## config.mk

```make
export PLATFORM = asap7
export DESIGN_NAME = datapath_control_unit_flat
export DESIGN_NICKNAME = d
export VERILOG_FILES = /design/src/rtl/datapath_control_unit_if.sv /design/src/rtl/datapath_control_unit.sv /design/src/flat_wrapper.sv
export SDC_FILE = /design/constraint.sdc
export NUM_CORES = 1
export LEC_CHECK = 0
export BUFFER_PORTS_ARGS = -buffer_cell BUFx2_ASAP7_75t_R
export CAP_MARGIN = 10
export CORE_MARGIN = 2
export CORE_UTILIZATION = 52
export CORNER = TC
export DETAILED_ROUTE_END_ITERATION = 8
export GPL_TIMING_DRIVEN = 0
export PLACE_DENSITY = 0.91
export REMOVE_ABC_BUFFERS = 1
export SLEW_MARGIN = 0
export SYNTH_ARGS = -nofsm -noshare
export SYNTH_HDL_FRONTEND = slang
export SYNTH_SLANG_ARGS = --single-unit
```

## constraint.sdc

```tcl
# times in ps, capacitances in fF
create_clock -name Clock -period 610 [get_ports Clock]
set_input_delay 0 -clock Clock [delete_from_list [all_inputs] [get_ports Clock]]
set_output_delay 0 -clock Clock [all_outputs]
set_load 1 [all_outputs]
```

## src/rtl/datapath_control_unit_if.sv

```systemverilog
// Control bundle between the hardwired control unit and the
// single-bus datapath: instruction in, strobes and counter out.
interface datapath_control_unit_if #(
  parameter int OP_W  = 5,
  parameter int CNT_W = 16
);
  logic [31:0]      IR;
  logic             Stop;
  logic             Run;
  logic             Clear;
  logic             PCout;
  logic             Zlowout;
  logic             Zhighout;
  logic             MDRout;
  logic             BAout;
  logic             Cout;
  logic             MARin;
  logic             Zin;
  logic             PCin;
  logic             MDRin;
  logic             IRin;
  logic             Yin;
  logic             HIin;
  logic             LOin;
  logic             IncPC;
  logic             Read;
  logic             Write;
  logic             Gra;
  logic             Grb;
  logic             Grc;
  logic             Rin;
  logic             Rout;
  logic [OP_W-1:0]  alu_op;
  logic [CNT_W-1:0] instr_count;

  modport master (
    input  IR, Stop,
    output Run, Clear,
    output PCout, Zlowout, Zhighout,
    output MDRout, BAout, Cout,
    output MARin, Zin, PCin, MDRin,
    output IRin, Yin, HIin, LOin,
    output IncPC, Read, Write,
    output Gra, Grb, Grc, Rin, Rout,
    output alu_op, instr_count
  );

  modport slave (
    output IR, Stop,
    input  Run, Clear,
    input  PCout, Zlowout, Zhighout,
    input  MDRout, BAout, Cout,
    input  MARin, Zin, PCin, MDRin,
    input  IRin, Yin, HIin, LOin,
    input  IncPC, Read, Write,
    input  Gra, Grb, Grc, Rin, Rout,
    input  alu_op, instr_count
  );
endinterface

```

## src/rtl/datapath_control_unit.sv

```systemverilog
// Hardwired Moore control unit for the single-bus datapath.
// Define CU_MULDIV_EN to enable the mul/div execute sequence.
module datapath_control_unit #(
  parameter int              OP_W   = 5,
  parameter int              CNT_W  = 16,
  parameter logic [OP_W-1:0] ADD_OP = 5'b00011
) (
  input logic                 Clock,
  input logic                 Reset,
  datapath_control_unit_if.master bus
);

  typedef enum logic [3:0] {
    RST, T0, T1, T2, T3, T4, T5, T6, T7, HALT
  } state_t;

  state_t           state_q, state_d;
  logic [CNT_W-1:0] count_q, count_d;

  logic [OP_W-1:0] op;
  logic [26:0]     unused_ir;
  logic            is_ld, is_ldi, is_st;
  logic            is_ralu, is_ialu;
  logic            is_md, is_halt, is_nop;
  logic            done;

  logic            pc_out, zlow_out, mdr_out;
  logic            ba_out, c_out;
  logic            mar_in, z_in, pc_in, mdr_in;
  logic            ir_in, y_in;
  logic            inc_pc, rd, wr;
  logic            gra, grb, grc, r_in, r_out;
  logic            run, clr;
  logic [OP_W-1:0] alu_op;
`ifdef CU_MULDIV_EN
  logic            zhigh_out, hi_in, lo_in;
`endif

  assign op        = bus.IR[31:27];
  assign unused_ir = bus.IR[26:0];

  assign is_ld   = (op == 5'b00000);
  assign is_ldi  = (op == 5'b00001);
  assign is_st   = (op == 5'b00010);
  assign is_ralu = op inside {[5'b00011:5'b01010]};
  assign is_ialu = op inside {[5'b01011:5'b01101]};
  assign is_halt = (op == 5'b11011);
`ifdef CU_MULDIV_EN
  assign is_md   = op inside {5'b01110, 5'b01111};
`else
  assign is_md   = 1'b0;
`endif
  // nop, undefined opcodes and disabled mul/div all land here
  assign is_nop  = !(is_ld | is_ldi | is_st | is_ralu |
                     is_ialu | is_md | is_halt);

  // state and retired-instruction counter registers
  always_ff @(posedge Clock or posedge Reset) begin
    if (Reset) begin
      state_q <= RST;
      count_q <= '0;
    end else begin
      state_q <= state_d;
      count_q <= count_d;
    end
  end

  // next state; Stop only matters on an instruction's last step
  always_comb begin
    state_d = state_q;
    done    = 1'b0;
    unique case (state_q)
      RST: state_d = T0;
      T0:  state_d = T1;
      T1:  state_d = T2;
      T2:  state_d = T3;
      T3: begin
        if (is_halt)     state_d = HALT;
        else if (is_nop) done    = 1'b1;
        else             state_d = T4;
      end
      T4:  state_d = T5;
      T5: begin
        if (is_ralu | is_ialu | is_ldi) done = 1'b1;
        else                            state_d = T6;
      end
      T6: begin
        if (is_md) done    = 1'b1;
        else       state_d = T7;
      end
      T7:   done    = 1'b1;
      HALT: state_d = HALT;
      default: state_d = RST;
    endcase
    if (done) state_d = bus.Stop ? HALT : T0;
  end

  // count instructions as they leave fetch; wraps naturally
  always_comb begin
    count_d = count_q;
    if (state_q == T2) count_d = count_q + CNT_W'(1);
  end

  // Moore strobe decode from state and opcode only
  always_comb begin
    pc_out   = 1'b0;
    zlow_out = 1'b0;
    mdr_out  = 1'b0;
    ba_out   = 1'b0;
    c_out    = 1'b0;
    mar_in   = 1'b0;
    z_in     = 1'b0;
    pc_in    = 1'b0;
    mdr_in   = 1'b0;
    ir_in    = 1'b0;
    y_in     = 1'b0;
    inc_pc   = 1'b0;
    rd       = 1'b0;
    wr       = 1'b0;
    gra      = 1'b0;
    grb      = 1'b0;
    grc      = 1'b0;
    r_in     = 1'b0;
    r_out    = 1'b0;
    run      = 1'b0;
    clr      = 1'b0;
    alu_op   = '0;
`ifdef CU_MULDIV_EN
    zhigh_out = 1'b0;
    hi_in     = 1'b0;
    lo_in     = 1'b0;
`endif
    unique case (state_q)
      RST: clr = 1'b1;
      T0: begin
        run    = 1'b1;
        pc_out = 1'b1;
        mar_in = 1'b1;
        inc_pc = 1'b1;
        z_in   = 1'b1;
      end
      T1: begin
        run      = 1'b1;
        zlow_out = 1'b1;
        pc_in    = 1'b1;
        rd       = 1'b1;
        mdr_in   = 1'b1;
      end
      T2: begin
        run     = 1'b1;
        mdr_out = 1'b1;
        ir_in   = 1'b1;
      end
      T3: begin
        run = 1'b1;
        if (is_ralu | is_ialu) begin
          grb   = 1'b1;
          r_out = 1'b1;
          y_in  = 1'b1;
        end else if (is_ld | is_ldi | is_st) begin
          grb    = 1'b1;
          ba_out = 1'b1;
          y_in   = 1'b1;
        end else if (is_md) begin
          gra   = 1'b1;
          r_out = 1'b1;
          y_in  = 1'b1;
        end
      end
      T4: begin
        run  = 1'b1;
        z_in = 1'b1;
        if (is_ralu) begin
          grc    = 1'b1;
          r_out  = 1'b1;
          alu_op = op;
        end else if (is_ialu) begin
          c_out  = 1'b1;
          alu_op = op;
        end else if (is_md) begin
          grb    = 1'b1;
          r_out  = 1'b1;
          alu_op = op;
        end else begin
          c_out  = 1'b1;
          alu_op = ADD_OP;
        end
      end
      T5: begin
        run      = 1'b1;
        zlow_out = 1'b1;
        if (is_ld | is_st) begin
          mar_in = 1'b1;
        end else if (is_md) begin
`ifdef CU_MULDIV_EN
          lo_in = 1'b1;
`endif
        end else begin
          gra  = 1'b1;
          r_in = 1'b1;
        end
      end
      T6: begin
        run = 1'b1;
        if (is_ld) begin
          rd     = 1'b1;
          mdr_in = 1'b1;
        end else if (is_st) begin
          gra    = 1'b1;
          r_out  = 1'b1;
          mdr_in = 1'b1;
        end else if (is_md) begin
`ifdef CU_MULDIV_EN
          zhigh_out = 1'b1;
          hi_in     = 1'b1;
`endif
        end
      end
      T7: begin
        run = 1'b1;
        if (is_ld) begin
          mdr_out = 1'b1;
          gra     = 1'b1;
          r_in    = 1'b1;
        end else begin
          wr = 1'b1;
        end
      end
      HALT: ;
      default: ;
    endcase
  end

  assign bus.Run         = run;
  assign bus.Clear       = clr;
  assign bus.PCout       = pc_out;
  assign bus.Zlowout     = zlow_out;
  assign bus.MDRout      = mdr_out;
  assign bus.BAout       = ba_out;
  assign bus.Cout        = c_out;
  assign bus.MARin       = mar_in;
  assign bus.Zin         = z_in;
  assign bus.PCin        = pc_in;
  assign bus.MDRin       = mdr_in;
  assign bus.IRin        = ir_in;
  assign bus.Yin         = y_in;
  assign bus.IncPC       = inc_pc;
  assign bus.Read        = rd;
  assign bus.Write       = wr;
  assign bus.Gra         = gra;
  assign bus.Grb         = grb;
  assign bus.Grc         = grc;
  assign bus.Rin         = r_in;
  assign bus.Rout        = r_out;
  assign bus.alu_op      = alu_op;
  assign bus.instr_count = count_q;
`ifdef CU_MULDIV_EN
  assign bus.Zhighout    = zhigh_out;
  assign bus.HIin        = hi_in;
  assign bus.LOin        = lo_in;
`else
  assign bus.Zhighout    = 1'b0;
  assign bus.HIin        = 1'b0;
  assign bus.LOin        = 1'b0;
`endif

endmodule

```

## src/flat_wrapper.sv

```systemverilog
// flat-port wrapper written by rule: the top's interface ports become plain ports
module datapath_control_unit_flat 
#(
  parameter int              OP_W   = 5,
  parameter int              CNT_W  = 16,
  parameter logic [OP_W-1:0] ADD_OP = 5'b00011
)
  (Clock, Reset, bus_IR, bus_Stop, bus_Run, bus_Clear, bus_PCout, bus_Zlowout, bus_Zhighout, bus_MDRout, bus_BAout, bus_Cout, bus_MARin, bus_Zin, bus_PCin, bus_MDRin, bus_IRin, bus_Yin, bus_HIin, bus_LOin, bus_IncPC, bus_Read, bus_Write, bus_Gra, bus_Grb, bus_Grc, bus_Rin, bus_Rout, bus_alu_op, bus_instr_count);
  datapath_control_unit_if #(.OP_W(OP_W), .CNT_W(CNT_W)) bus_i ();
  input logic Clock;
  input logic Reset;
  input wire logic [$bits(bus_i.IR)-1:0] bus_IR;
  input wire logic [$bits(bus_i.Stop)-1:0] bus_Stop;
  output wire logic [$bits(bus_i.Run)-1:0] bus_Run;
  output wire logic [$bits(bus_i.Clear)-1:0] bus_Clear;
  output wire logic [$bits(bus_i.PCout)-1:0] bus_PCout;
  output wire logic [$bits(bus_i.Zlowout)-1:0] bus_Zlowout;
  output wire logic [$bits(bus_i.Zhighout)-1:0] bus_Zhighout;
  output wire logic [$bits(bus_i.MDRout)-1:0] bus_MDRout;
  output wire logic [$bits(bus_i.BAout)-1:0] bus_BAout;
  output wire logic [$bits(bus_i.Cout)-1:0] bus_Cout;
  output wire logic [$bits(bus_i.MARin)-1:0] bus_MARin;
  output wire logic [$bits(bus_i.Zin)-1:0] bus_Zin;
  output wire logic [$bits(bus_i.PCin)-1:0] bus_PCin;
  output wire logic [$bits(bus_i.MDRin)-1:0] bus_MDRin;
  output wire logic [$bits(bus_i.IRin)-1:0] bus_IRin;
  output wire logic [$bits(bus_i.Yin)-1:0] bus_Yin;
  output wire logic [$bits(bus_i.HIin)-1:0] bus_HIin;
  output wire logic [$bits(bus_i.LOin)-1:0] bus_LOin;
  output wire logic [$bits(bus_i.IncPC)-1:0] bus_IncPC;
  output wire logic [$bits(bus_i.Read)-1:0] bus_Read;
  output wire logic [$bits(bus_i.Write)-1:0] bus_Write;
  output wire logic [$bits(bus_i.Gra)-1:0] bus_Gra;
  output wire logic [$bits(bus_i.Grb)-1:0] bus_Grb;
  output wire logic [$bits(bus_i.Grc)-1:0] bus_Grc;
  output wire logic [$bits(bus_i.Rin)-1:0] bus_Rin;
  output wire logic [$bits(bus_i.Rout)-1:0] bus_Rout;
  output wire logic [$bits(bus_i.alu_op)-1:0] bus_alu_op;
  output wire logic [$bits(bus_i.instr_count)-1:0] bus_instr_count;
  assign bus_i.IR = bus_IR;
  assign bus_i.Stop = bus_Stop;
  assign bus_Run = bus_i.Run;
  assign bus_Clear = bus_i.Clear;
  assign bus_PCout = bus_i.PCout;
  assign bus_Zlowout = bus_i.Zlowout;
  assign bus_Zhighout = bus_i.Zhighout;
  assign bus_MDRout = bus_i.MDRout;
  assign bus_BAout = bus_i.BAout;
  assign bus_Cout = bus_i.Cout;
  assign bus_MARin = bus_i.MARin;
  assign bus_Zin = bus_i.Zin;
  assign bus_PCin = bus_i.PCin;
  assign bus_MDRin = bus_i.MDRin;
  assign bus_IRin = bus_i.IRin;
  assign bus_Yin = bus_i.Yin;
  assign bus_HIin = bus_i.HIin;
  assign bus_LOin = bus_i.LOin;
  assign bus_IncPC = bus_i.IncPC;
  assign bus_Read = bus_i.Read;
  assign bus_Write = bus_i.Write;
  assign bus_Gra = bus_i.Gra;
  assign bus_Grb = bus_i.Grb;
  assign bus_Grc = bus_i.Grc;
  assign bus_Rin = bus_i.Rin;
  assign bus_Rout = bus_i.Rout;
  assign bus_alu_op = bus_i.alu_op;
  assign bus_instr_count = bus_i.instr_count;
  datapath_control_unit #(.OP_W(OP_W), .CNT_W(CNT_W), .ADD_OP(ADD_OP)) u_core (.Clock(Clock), .Reset(Reset), .bus(bus_i));
endmodule
```

==> results of run 1 <==
-- layer usage --
metal	share of wire	track usage	up-vias
M1	-	-	624
M2	0.31	0.104	853
M3	0.52	0.110	127
M4	0.090	0.00990	41
M5	0.077	0.0260	0
M6	0	0	0
M7	0	0	-
-- worst max-delay path: stages, from the launching register on --
cell and delay [ps]:
DFFASRHQNx1 101, AND3x1 39, AND2x2 30, AO32x1 37, OR2x2 24, BUFx2 19
-- path summary, 6_finish.rpt --
| kind | endpoint | slack (ps) |
|---|---|---|
| max | bus_Gra | 313 |
| min | u_core.bus.instr_count[4] | 2 |
| max reg2reg | u_core.bus.instr_count[8] | 318 |
| min reg2reg | u_core.bus.instr_count[15] | 64 |
| max in group asynchronous | u_core.bus.instr_count[0] | 573 |
| min in group Clock | u_core.state_q[3] | 8 |
-- area by class of cell --
cell class,count,share of cell area
tie,24,0.0400
sequential,20,0.289
tap,46,0.0511
clock inverter,1,0.00277
inverter,25,0.0444
timing repair buffer,50,0.139
multi-input combinational,100,0.426
clock buffer,3,0.00832
-- cell usage in the layout (no fill, tap or decap) --
master	netlist	layout
AND2x2	11	11
AND3x1	9	9
AND4x1	2	2
AND4x2	3	3
AND5x1	1	1
AO21x1	5	5
AO221x2	1	1
AO31x2	1	1
AO32x1	1	1
BUFx2	11	53
DFFASRHQNx1	20	20
INVx1	23	23
INVx2	1	1
INVx3	0	1
INVx5	1	1
NAND2x1	3	3
NAND3x1	1	1
NOR2x1	7	7
NOR3x1	1	1
OA211x2	2	2
OA21x2	4	4
OAI21x1	1	1
OR2x2	3	3
OR3x1	11	11
OR4x1	5	5
OR4x2	4	4
OR5x1	6	6
OR5x2	1	1
TIEHIx1	1	20
TIELOx1	1	4
XNOR2x1	8	8
XNOR2x2	8	8
XOR2x2	1	1
-- metrics by stage --
step / cell area [sq um] / instances
finish: 26.3 / 269
global route: 26.3 / 269
CTS: 26.3 / 269
detailed placement: 25.8 / 263
global placement: 25.8 / 263
floorplan: 21.0 / 169
-- state kept, by name, indices dropped and copies added (netlist names) --
signal                  cells
u_core.bus.instr_count     16
u_core.state_q              4
-- cell families (layout without fill, tap and decap cells) --
logic type	after synthesis	in the layout	synth area share
flops	20	20	0.356
compound gates	15	15	0.0801
xor+xnor	17	17	0.133
buf+inv	40	79	0.114
simple gates	68	68	0.312
other cells	2	24	0.00411
-- power by group through the flow --
stage / registers (W) / clock network [W] / logic [W]
after floorplan: 0.0000551 / 0 / 0.0000674
after global placement: 0.0000573 / 0 / 0.0000989
after detailed placement: 0.0000575 / 0 / 0.0000998
after CTS: 0.0000565 / 0.0000183 / 0.000100
after global routing: 0.0000577 / 0.0000195 / 0.000105
final: 0.0000569 / 0.0000184 / 0.0000989
==> reports/qor.csv, run 1 <==
stage,metric,value,unit
floorplanning,pin_count,80,
timing,fin_tns_setup,0,ps
worst_setup_path,cp.arrival,297,ps
outcome,status,"finished, final reports clean",
detailed_routing,vias,1645,
detailed_routing,wl_m2,145,um
synth,seq_area_frac_synth,0.356,
synth,ys_types,34,
pwr,clkPwrFrac,0.106,
cells_and_area,multi_input_area,11.2,sq um
worst_setup_path,critPathLaunchType,register,
cells_and_area,syn_to_final_growth,23.3,%
placed_design,post-place-ws,324,ps
placed_design,buffer_ports.inserted,48,
clock_tree,clock_latency,48,ps
synth,synth_top_area_share,0.356,
worst_setup_path,cp_max_fo,9,
hold_path,hold_class,in2async,
synth,ys_seq_elements,20,
worst_setup_path,cp.required,610,ps
timing,tightest_slew,167,ps
clock_tree,numCtsBuffers,3,
clock_tree,cts_num_sinks,20,
global_route,grt_use_total,0.0516,
synth,synthArstFlopShare,1.00,
timing,fin_crit_sh,0.488,
cells_and_area,final_util,0.670,
clock_tree,cts_setup_buffers,0,
clock_tree,cts.path.max_buffers,2,
detailed_routing,wl_m3,245,um
global_route,grt_pass1_vias,1441,
cells_and_area,num_antenna_cells,0,
synth,yosysMostFrequentCell,INVx1,
clock_tree,cts_hold_buffers,2,
clock_tree,cts_tree,done,
detailed_routing,totalWireLength,469,um
worst_setup_path,r2r_start,u_core.state_q[2],
timing,period_needed,297,ps
pwr,p_sw,0.0000731,W
floorplanning,dieHeight,10.4,um
detailed_routing,drc,0,
timing,setup_viol,0,
cells_and_area,fillers,234,
detailed_routing,drt-pass1-iter-count,3,
timing,rsz0062_at_grt,no,
detailed_routing,antenna_left,0,
timing,clock_skew,5.39,ps
global_route,grt_overflow,0,
job,drv_cap,0,
timing,drv_slew,0,
synth,synth_top_area_cell,DFFASRHQNx1,
synth,synth_area,21.3,sq um
synth,synth_common_cells,"INVx1, DFFASRHQNx1, AND2x2, BUFx2, OR3x1",
pwr,switching_share,0.420,
floorplanning,row_count,23,
detailed_routing,wl_per_cell,1.74,um
placed_design,dp_hpwl,387,um
pwr,p_leak,21.0,nW
clock_tree,h-tree-depth,1,
detailed_routing,drt_iter0_drc,79,
clock_tree,postCtsResizedCells,0,
synth,synthCells,162,
timing,fin_ws,313,ps
pwr,p_int,0.000101,W
synth,synth_area_per_cell,0.131,sq um
clock_tree,cts_root_buffer,BUFx2,
pwr,vdd_ir_drop_max,0.00275,V
timing,hold_slack,2.29,ps
pwr,power.density,6630,nW/um^2
pwr,pwr-share-comb,0.568,
worst_setup_path,crit_path_end_kind,output port,
synth,synthTopCellsByArea,"DFFASRHQNx1, XNOR2x1, XNOR2x2, INVx1, AND2x2",
worst_setup_path,rr_worst_depth,4,
cells_and_area,seq_area,7.58,sq um
pwr,seqPwrFrac,0.327,
floorplanning,start_util,0.543,
floorplanning,die_area,108,sq um
global_route,grt_max_degree,21,
floorplanning,die_width,10.4,um
worst_setup_path,worstSetupPathType,reg2out,
cells_and_area,layout-drive-gt1-share,0.426,
placed_design,gp_congestion,0.497,
clock_tree,clk_pin_slew,38,ps
global_route,grt_pass1_wl,741,um
synth,ys.warnings.count,1,
detailed_routing,m4_length,42,um
floorplanning,core_area,39.2,sq um
pwr,totalPowerFinal,0.000174,W
detailed_routing,via_per_inst,6.12,
synth,synth_top_flop_cell,DFFASRHQNx1,
timing,slew_headroom,0.477,
timing,hold_violations,0,
worst_setup_path,cp-startpoint,u_core.state_q[2],
timing,fmax,3360,MHz
cells_and_area,fin_nets,259,
No activity file was read; power rests on OpenSTA's default activity.
==> run 2: changes to the inputs <==
--- a/config.mk
+++ b/config.mk
@@ -8,11 +8,11 @@
 export BUFFER_PORTS_ARGS = -buffer_cell BUFx2_ASAP7_75t_R
 export CAP_MARGIN = 10
 export CORE_MARGIN = 2
-export CORE_UTILIZATION = 52
+export CORE_UTILIZATION = 43
 export CORNER = TC
 export DETAILED_ROUTE_END_ITERATION = 8
 export GPL_TIMING_DRIVEN = 0
-export PLACE_DENSITY = 0.91
+export PLACE_DENSITY = 0.82
 export REMOVE_ABC_BUFFERS = 1
 export SLEW_MARGIN = 0
 export SYNTH_ARGS = -nofsm -noshare
==> constraint.sdc (replaced) <==
# times in ps, capacitances in fF
create_clock -name Clock -period 244 [get_ports Clock]
set_input_delay 0 -clock Clock [delete_from_list [all_inputs] [get_ports Clock]]
set_output_delay 0 -clock Clock [all_outputs]
set_load 1 [all_outputs]
==> run 2 against run 1 <==
Compared with the run above:
- the run now ends with setup timing unresolved
- global-route usage shrank 0.26 points
- critical path depth is the same
- register-to-register slack lost 340 ps
- clock skew decreased by 1.2 ps
- sequential share of layout area shrank 3.6 points
- die area is 13% higher
- sequential power increased by 120%
- utilization shrank 3.1 points
- count of clock-buffer cells in the layout is 1 higher
- non-clock buffer count rose by 29
==> reports/qor.csv, run 2 (synthesis results as in run 1) <==
stage,metric,value,unit,change
timing,fmax,3690,MHz,
timing,drv_slew,0,,unchanged
placed_design,buffer_ports.inserted,48,,unchanged
worst_setup_path,slowest_stage,DFFASRHQNx1,,unchanged
clock_tree,cts_num_sinks,20,,unchanged
job,drv_cap,0,,unchanged
pwr,p_leak,27.8,nW,was 21.0 nW
detailed_routing,totalWireLength,524,um,was 469 um
cells_and_area,num_antenna_cells,0,,unchanged
worst_setup_path,critPathLaunchType,register,,unchanged
timing,slew_headroom,0.475,,was 0.477
placed_design,place_area,26.0,sq um,was 25.8 sq um
global_route,grt_overflow,0,,unchanged
worst_setup_path,cp.required,244,ps,was 610 ps
detailed_routing,wl_per_cell,1.74,um,about the same
clock_tree,cts_tree,done,,unchanged
detailed_routing,drt-pass1-iter-count,4,,was 3
clock_tree,clk_pin_slew,35,ps,was 38 ps
timing,tightest_slew,168,ps,was 167 ps
cells_and_area,layout-drive-gt1-share,0.512,,was 0.426
clock_tree,cts_root_buffer,BUFx2,,unchanged
cells_and_area,final_common_cell,BUFx2,,unchanged
floorplanning,core_area,47.0,sq um,was 39.2 sq um
detailed_routing,drt_iter0_drc,28,,was 79
worst_setup_path,crit_cells,5,,unchanged
clock_tree,numCtsBuffers,3,,unchanged
hold_path,hold_class,in2async,,unchanged
worst_setup_path,worstSetupPathType,reg2out,,unchanged
worst_setup_path,path_buf_inv,3,,was 1
worst_setup_path,cp_max_fo,5,,was 9
global_route,grt_pass1_vias,1628,,was 1441
global_route,grt_max_degree,21,,unchanged
floorplanning,start_util,0.453,,was 0.543
worst_setup_path,cp.arrival,271,ps,was 297 ps
timing,hold_violations,0,,unchanged
timing,setup_viol,33,,was 0
global_route,grt_pass1_wl,791,um,was 741 um
timing,rsz0062_at_grt,yes,,was no
pwr,vdd_ir_drop_max,0.00365,V,was 0.00275 V
outcome,status,"finished, violations left",,"was finished, final reports clean"
timing,fin_crit_sh,1.11,,
worst_setup_path,cp_slowest_stage_delay,82,ps,was 101 ps
floorplanning,dieHeight,11.0,um,was 10.4 um
clock_tree,cts.path.max_buffers,2,,unchanged
cells_and_area,syn_to_final_growth,41.0,%,was 23.3%
worst_setup_path,path_delay_family,flip-flops,,unchanged
worst_setup_path,crit_path_end_kind,output port,,unchanged
timing,fin_tns_setup,-411,ps,was 0 ps
cells_and_area,seq_area,7.58,sq um,unchanged
outcome,violations,setup timing,,
floorplanning,row_count,25,,was 23
cells_and_area,fillers,242,,was 234
timing,fin_ws,-27.0,ps,was 313 ps
cells_and_area,fin_nets,288,,was 259
pwr,power.density,18200,nW/um^2,was 6630 nW/um^2
global_route,grt_use_total,0.0490,,was 0.0516
worst_setup_path,path_cells,BUFx3 > OR5x2 > INVx1 > AO21x1 > BUFx2,,was AND3x1 > AND2x2 > AO32x1 > OR2x2 > BUFx2
placed_design,dp_hpwl,380,um,was 387 um
detailed_routing,vias,1816,,was 1645
cells_and_area,mostFrequentLayoutCells,"BUFx2, BUFx3, INVx1, DFFASRHQNx1, TIEHIx1",,"was BUFx2, INVx1, DFFASRHQNx1, TIEHIx1"
detailed_routing,drc,0,,unchanged
detailed_routing,via_per_inst,6.01,,was 6.12
detailed_routing,antenna_left,0,,unchanged
clock_tree,h-tree-depth,1,,unchanged
placed_design,gp_congestion,0.546,,was 0.497
worst_setup_path,rr_worst_depth,4,,unchanged
clock_tree,clock_latency,46,ps,was 48 ps
cells_and_area,largest_reg_flops,16,,unchanged
timing,clock_skew,4.20,ps,was 5.39 ps
floorplanning,die_width,11.0,um,was 10.4 um
cells_and_area,multi_input_area,11.8,sq um,was 11.2 sq um
cells_and_area,design_area,30.0,sq um,was 26.3 sq um
timing,period_needed,271,ps,
floorplanning,pin_count,80,,unchanged
floorplanning,die_area,122,sq um,was 108 sq um
==> run 2: changes by cell type in the layout (fill, tap and decap cells not counted), sizes merged <==
cell	previous run	this run
BUF	53	83
INV	26	25
==> run 2: metal layers <==
metal / GRT usage / up-vias / wire length, um
M3: 0.101 / 132 / 265
M1: - / 682 / -
M4: 0.0307 / 23 / 74
M7: 0 / - / 0
M6: 0 / 0 / 0
M5: 0.0171 / 0 / 22
M2: 0.0893 / 979 / 162
==> run 2: worst paths after layout <==
kind                                                  from                         end  slack [ps]
worst max-delay path                     u_core.state_q[1]                    bus_Read         -27
worst min-delay path                                 Reset   u_core.bus.instr_count[4]           5
worst max register to register           u_core.state_q[1]   u_core.bus.instr_count[8]         -22
worst min register to register  u_core.bus.instr_count[15]  u_core.bus.instr_count[15]          64
max in group asynchronous                            Reset   u_core.bus.instr_count[1]         207
min in group Clock                                bus_Stop           u_core.state_q[3]          10
==> run 2: tightest hold or removal path: cells and delay by family <==
family / cells / cell delay (ps)
buffers and inverters: 3 / 95
==> run 2: repair_timing <==
| item | in CTS | in global routing |
|---|---|---|
| endpoints found under the setup margin | 35 | 34 |
| endpoints found under the hold margin | 21 | 0 |
| gates resized for setup | 17 | 6 |
| hold buffers | 2 | 0 |
| setup buffers | 22 | 7 |
| pin swaps | 18 | 13 |
==> run 2: final cells by class <==
type                            count  share of cell area
Timing Repair Buffer               79               0.220
Tap cell                           50              0.0485
Clock buffer                        4              0.0131
Multi-Input combinational cell    100               0.391
Sequential cell                    20               0.252
Tie cell                           24              0.0350
Inverter                           25              0.0393
==> run 2: where the power goes <==
group          total [W]  switching [W]  internal, W
clock          0.0000558      0.0000294    0.0000264
combinational   0.000365       0.000155     0.000210
sequential      0.000125      0.0000233     0.000101
==> run 2: stage by stage <==
step	setup slack [ps]	power (W)	hold WS (ps)	instances	util
detailed placement	-40.4	0.000393	45.4	267	0.552
global placement	-40.9	0.000393	44.5	267	0.552
global route	-33.4	0.000566	8.38	302	0.639
finish	-27.0	0.000546	4.84	302	0.639
floorplan	-26.0	0.000306	13.0	169	-
CTS	-26.1	0.000516	8.01	295	0.616
==> run 3: changes to the inputs <==
--- a/config.mk
+++ b/config.mk
@@ -12,6 +12,7 @@
 export CORNER = TC
 export DETAILED_ROUTE_END_ITERATION = 8
 export GPL_TIMING_DRIVEN = 0
+export MAX_ROUTING_LAYER = M5
 export PLACE_DENSITY = 0.82
 export REMOVE_ABC_BUFFERS = 1
 export SLEW_MARGIN = 0
==> run 3 against run 2 <==
Compared with the run above:
- the run still ends with setup timing unresolved
- global-route usage up 1.5 points
- final cell count unchanged
- critical path depth unchanged
- fmax down 0.12%
- sequential power about the same
- count of clock-buffer cells in the layout unchanged
- sequential share of layout area unchanged
- largest power group unchanged
- highest routed layer unchanged
==> reports/qor.csv, run 3 (synthesis results as in run 1) <==
stage,metric,value,unit,change
outcome,status,"finished, violations left",,unchanged
outcome,violations,setup timing,,unchanged
worst_setup_path,cp.arrival,271,ps,about the same
timing,hold_violations,0,,unchanged
cells_and_area,syn_to_final_growth,41.0,%,unchanged
detailed_routing,drc,0,,unchanged
timing,period_needed,271,ps,about the same
pwr,power.density,18200,nW/um^2,about the same
pwr,totalPowerFinal,0.000546,W,about the same
pwr,vdd_ir_drop_max,0.00364,V,was 0.00365 V
clock_tree,cts_root_buffer,BUFx2,,unchanged
floorplanning,core_area,47.0,sq um,unchanged
hold_path,hold_class,in2async,,unchanged
detailed_routing,wl_m3,264,um,was 265 um
clock_tree,clock_latency,46,ps,about the same
timing,hold_slack,5.09,ps,was 4.84 ps
clock_tree,cts_num_sinks,20,,unchanged
worst_setup_path,path_delay_family,flip-flops,,unchanged
cells_and_area,final_util,0.639,,unchanged
floorplanning,pin_count,80,,unchanged
global_route,grt_pass1_wl,784,um,was 791 um
timing,slew_headroom,0.478,,was 0.475
worst_setup_path,slowest_stage,DFFASRHQNx1,,unchanged
clock_tree,cts.path.max_buffers,2,,unchanged
floorplanning,row_count,25,,unchanged
clock_tree,h-tree-depth,1,,unchanged
detailed_routing,antenna_left,0,,unchanged
detailed_routing,via_per_inst,5.95,,was 6.01
clock_tree,cts_tree,done,,unchanged
placed_design,placed_cells,267,,unchanged
timing,fin_crit_sh,1.11,,about the same
detailed_routing,drt-pass1-iter-count,2,,was 4
worst_setup_path,worstSetupPathType,reg2out,,unchanged
placed_design,dp_hpwl,380,um,unchanged
global_route,grt_max_degree,21,,unchanged
detailed_routing,m4_length,77,um,was 74 um
detailed_routing,wl_per_cell,1.74,um,about the same
worst_setup_path,crit_path_end_kind,output port,,unchanged
worst_setup_path,path_buf_inv,3,,unchanged
clock_tree,numCtsBuffers,3,,unchanged
detailed_routing,totalWireLength,526,um,was 524 um
cells_and_area,layout-drive-gt1-share,0.512,,unchanged
cells_and_area,mostFrequentLayoutCells,"BUFx2, BUFx3, INVx1, DFFASRHQNx1, TIEHIx1",,unchanged
timing,setup_viol,32,,was 33
worst_setup_path,critPathLaunchType,register,,unchanged
floorplanning,die_width,11.0,um,unchanged
detailed_routing,highest_layer,M5,,unchanged
worst_setup_path,cp_slowest_stage_delay,82,ps,about the same
worst_setup_path,cp_max_fo,5,,unchanged
detailed_routing,wl_m2,162,um,unchanged
timing,fmax,3690,MHz,about the same
timing,clock_skew,4.09,ps,was 4.20 ps
detailed_routing,drt_iter0_drc,32,,was 28
cells_and_area,num_antenna_cells,0,,unchanged
worst_setup_path,cp.required,244,ps,about the same
clock_tree,clk_pin_slew,34,ps,was 35 ps
global_route,grt_use_total,0.0637,,was 0.0490
pwr,p_leak,27.8,nW,unchanged
timing,tightest_slew,167,ps,was 168 ps
placed_design,buffer_ports.inserted,48,,unchanged
placed_design,post-place-ws,-40.4,ps,about the same
placed_design,gp_congestion,0.618,,was 0.546
timing,rsz0062_at_grt,yes,,unchanged
worst_setup_path,path_cells,BUFx3 > OR5x2 > INVx1 > AO21x1 > BUFx2,,unchanged
floorplanning,dieHeight,11.0,um,unchanged
cells_and_area,fin_nets,288,,unchanged
timing,drv_slew,0,,unchanged
detailed_routing,vias,1798,,was 1816
job,drv_cap,0,,unchanged
floorplanning,start_util,0.453,,unchanged
global_route,grt_overflow,0,,unchanged
cells_and_area,stdcell_count,302,,unchanged
global_route,grt_pass1_vias,1654,,was 1628
cells_and_area,largest_reg_flops,16,,unchanged
timing,fin_ws,-27.4,ps,was -27.0 ps
floorplanning,die_area,122,sq um,unchanged
cells_and_area,final_common_cell,BUFx2,,unchanged
run 3: cell counts in the layout (fill, tap and decap cells not counted):
No cell type changed its count.
run 3: layout make-up:
class | instances | area [sq um]
Tap cell | 50 | 1.46
Inverter | 25 | 1.18
Fill cell | 242 | 17.0
Multi-Input combinational cell | 100 | 11.8
Clock buffer | 4 | 0.394
Tie cell | 24 | 1.05
Sequential cell | 20 | 7.58
Timing Repair Buffer | 79 | 6.62
run 3: path summary, 6_finish.rpt:
path	startpoint	endpoint	slack (ps)	depth (start not counted)
min in group Clock	bus_Stop	u_core.state_q[3]	10	4
hold / removal	Reset	u_core.bus.instr_count[4]	5	3
max in group asynchronous	Reset	u_core.bus.instr_count[1]	207	3
setup reg to reg	u_core.state_q[1]	u_core.bus.instr_count[8]	-22	4
setup / recovery	u_core.state_q[1]	bus_Read	-27	5
hold reg to reg	u_core.bus.instr_count[15]	u_core.bus.instr_count[15]	64	2
run 3: worst register-to-register path: cells and delay by family (launching register included):
family,cells,stage delay [ps]
xor+xnor,1,15
buf+inv,1,30
flops,1,82
simple gates,2,122
run 3: per-layer routing:
metal,global-route usage,vias up
M1,-,682
M2,0.0859,976
M3,0.101,117
M4,0.0346,23
M5,0.0174,0
M6,-,0
M7,-,-
run 3: where the power goes:
group | internal, W | switching [W]
combinational | 0.000210 | 0.000155
clock | 0.0000264 | 0.0000293
sequential | 0.000101 | 0.0000233
total | 0.000338 | 0.000208
run 3: timing repair:
item	CTS	global route
gates resized for setup	17	6
cloned	0	0
setup buffers	22	7
endpoints found under the hold margin	21	0
endpoints found under the setup margin	35	34
hold buffers	2	0
pin swaps	18	13
run 3: metrics by stage:
step	setup TNS (ps)	cell area, sq um
2_1_floorplan	-169	21.0
3_3_place_gp	-333	26.0
3_5_place_dp	-343	26.0
4_1_cts	-247	29.0
5_1_grt	-605	30.0
6_report	-415	30.0
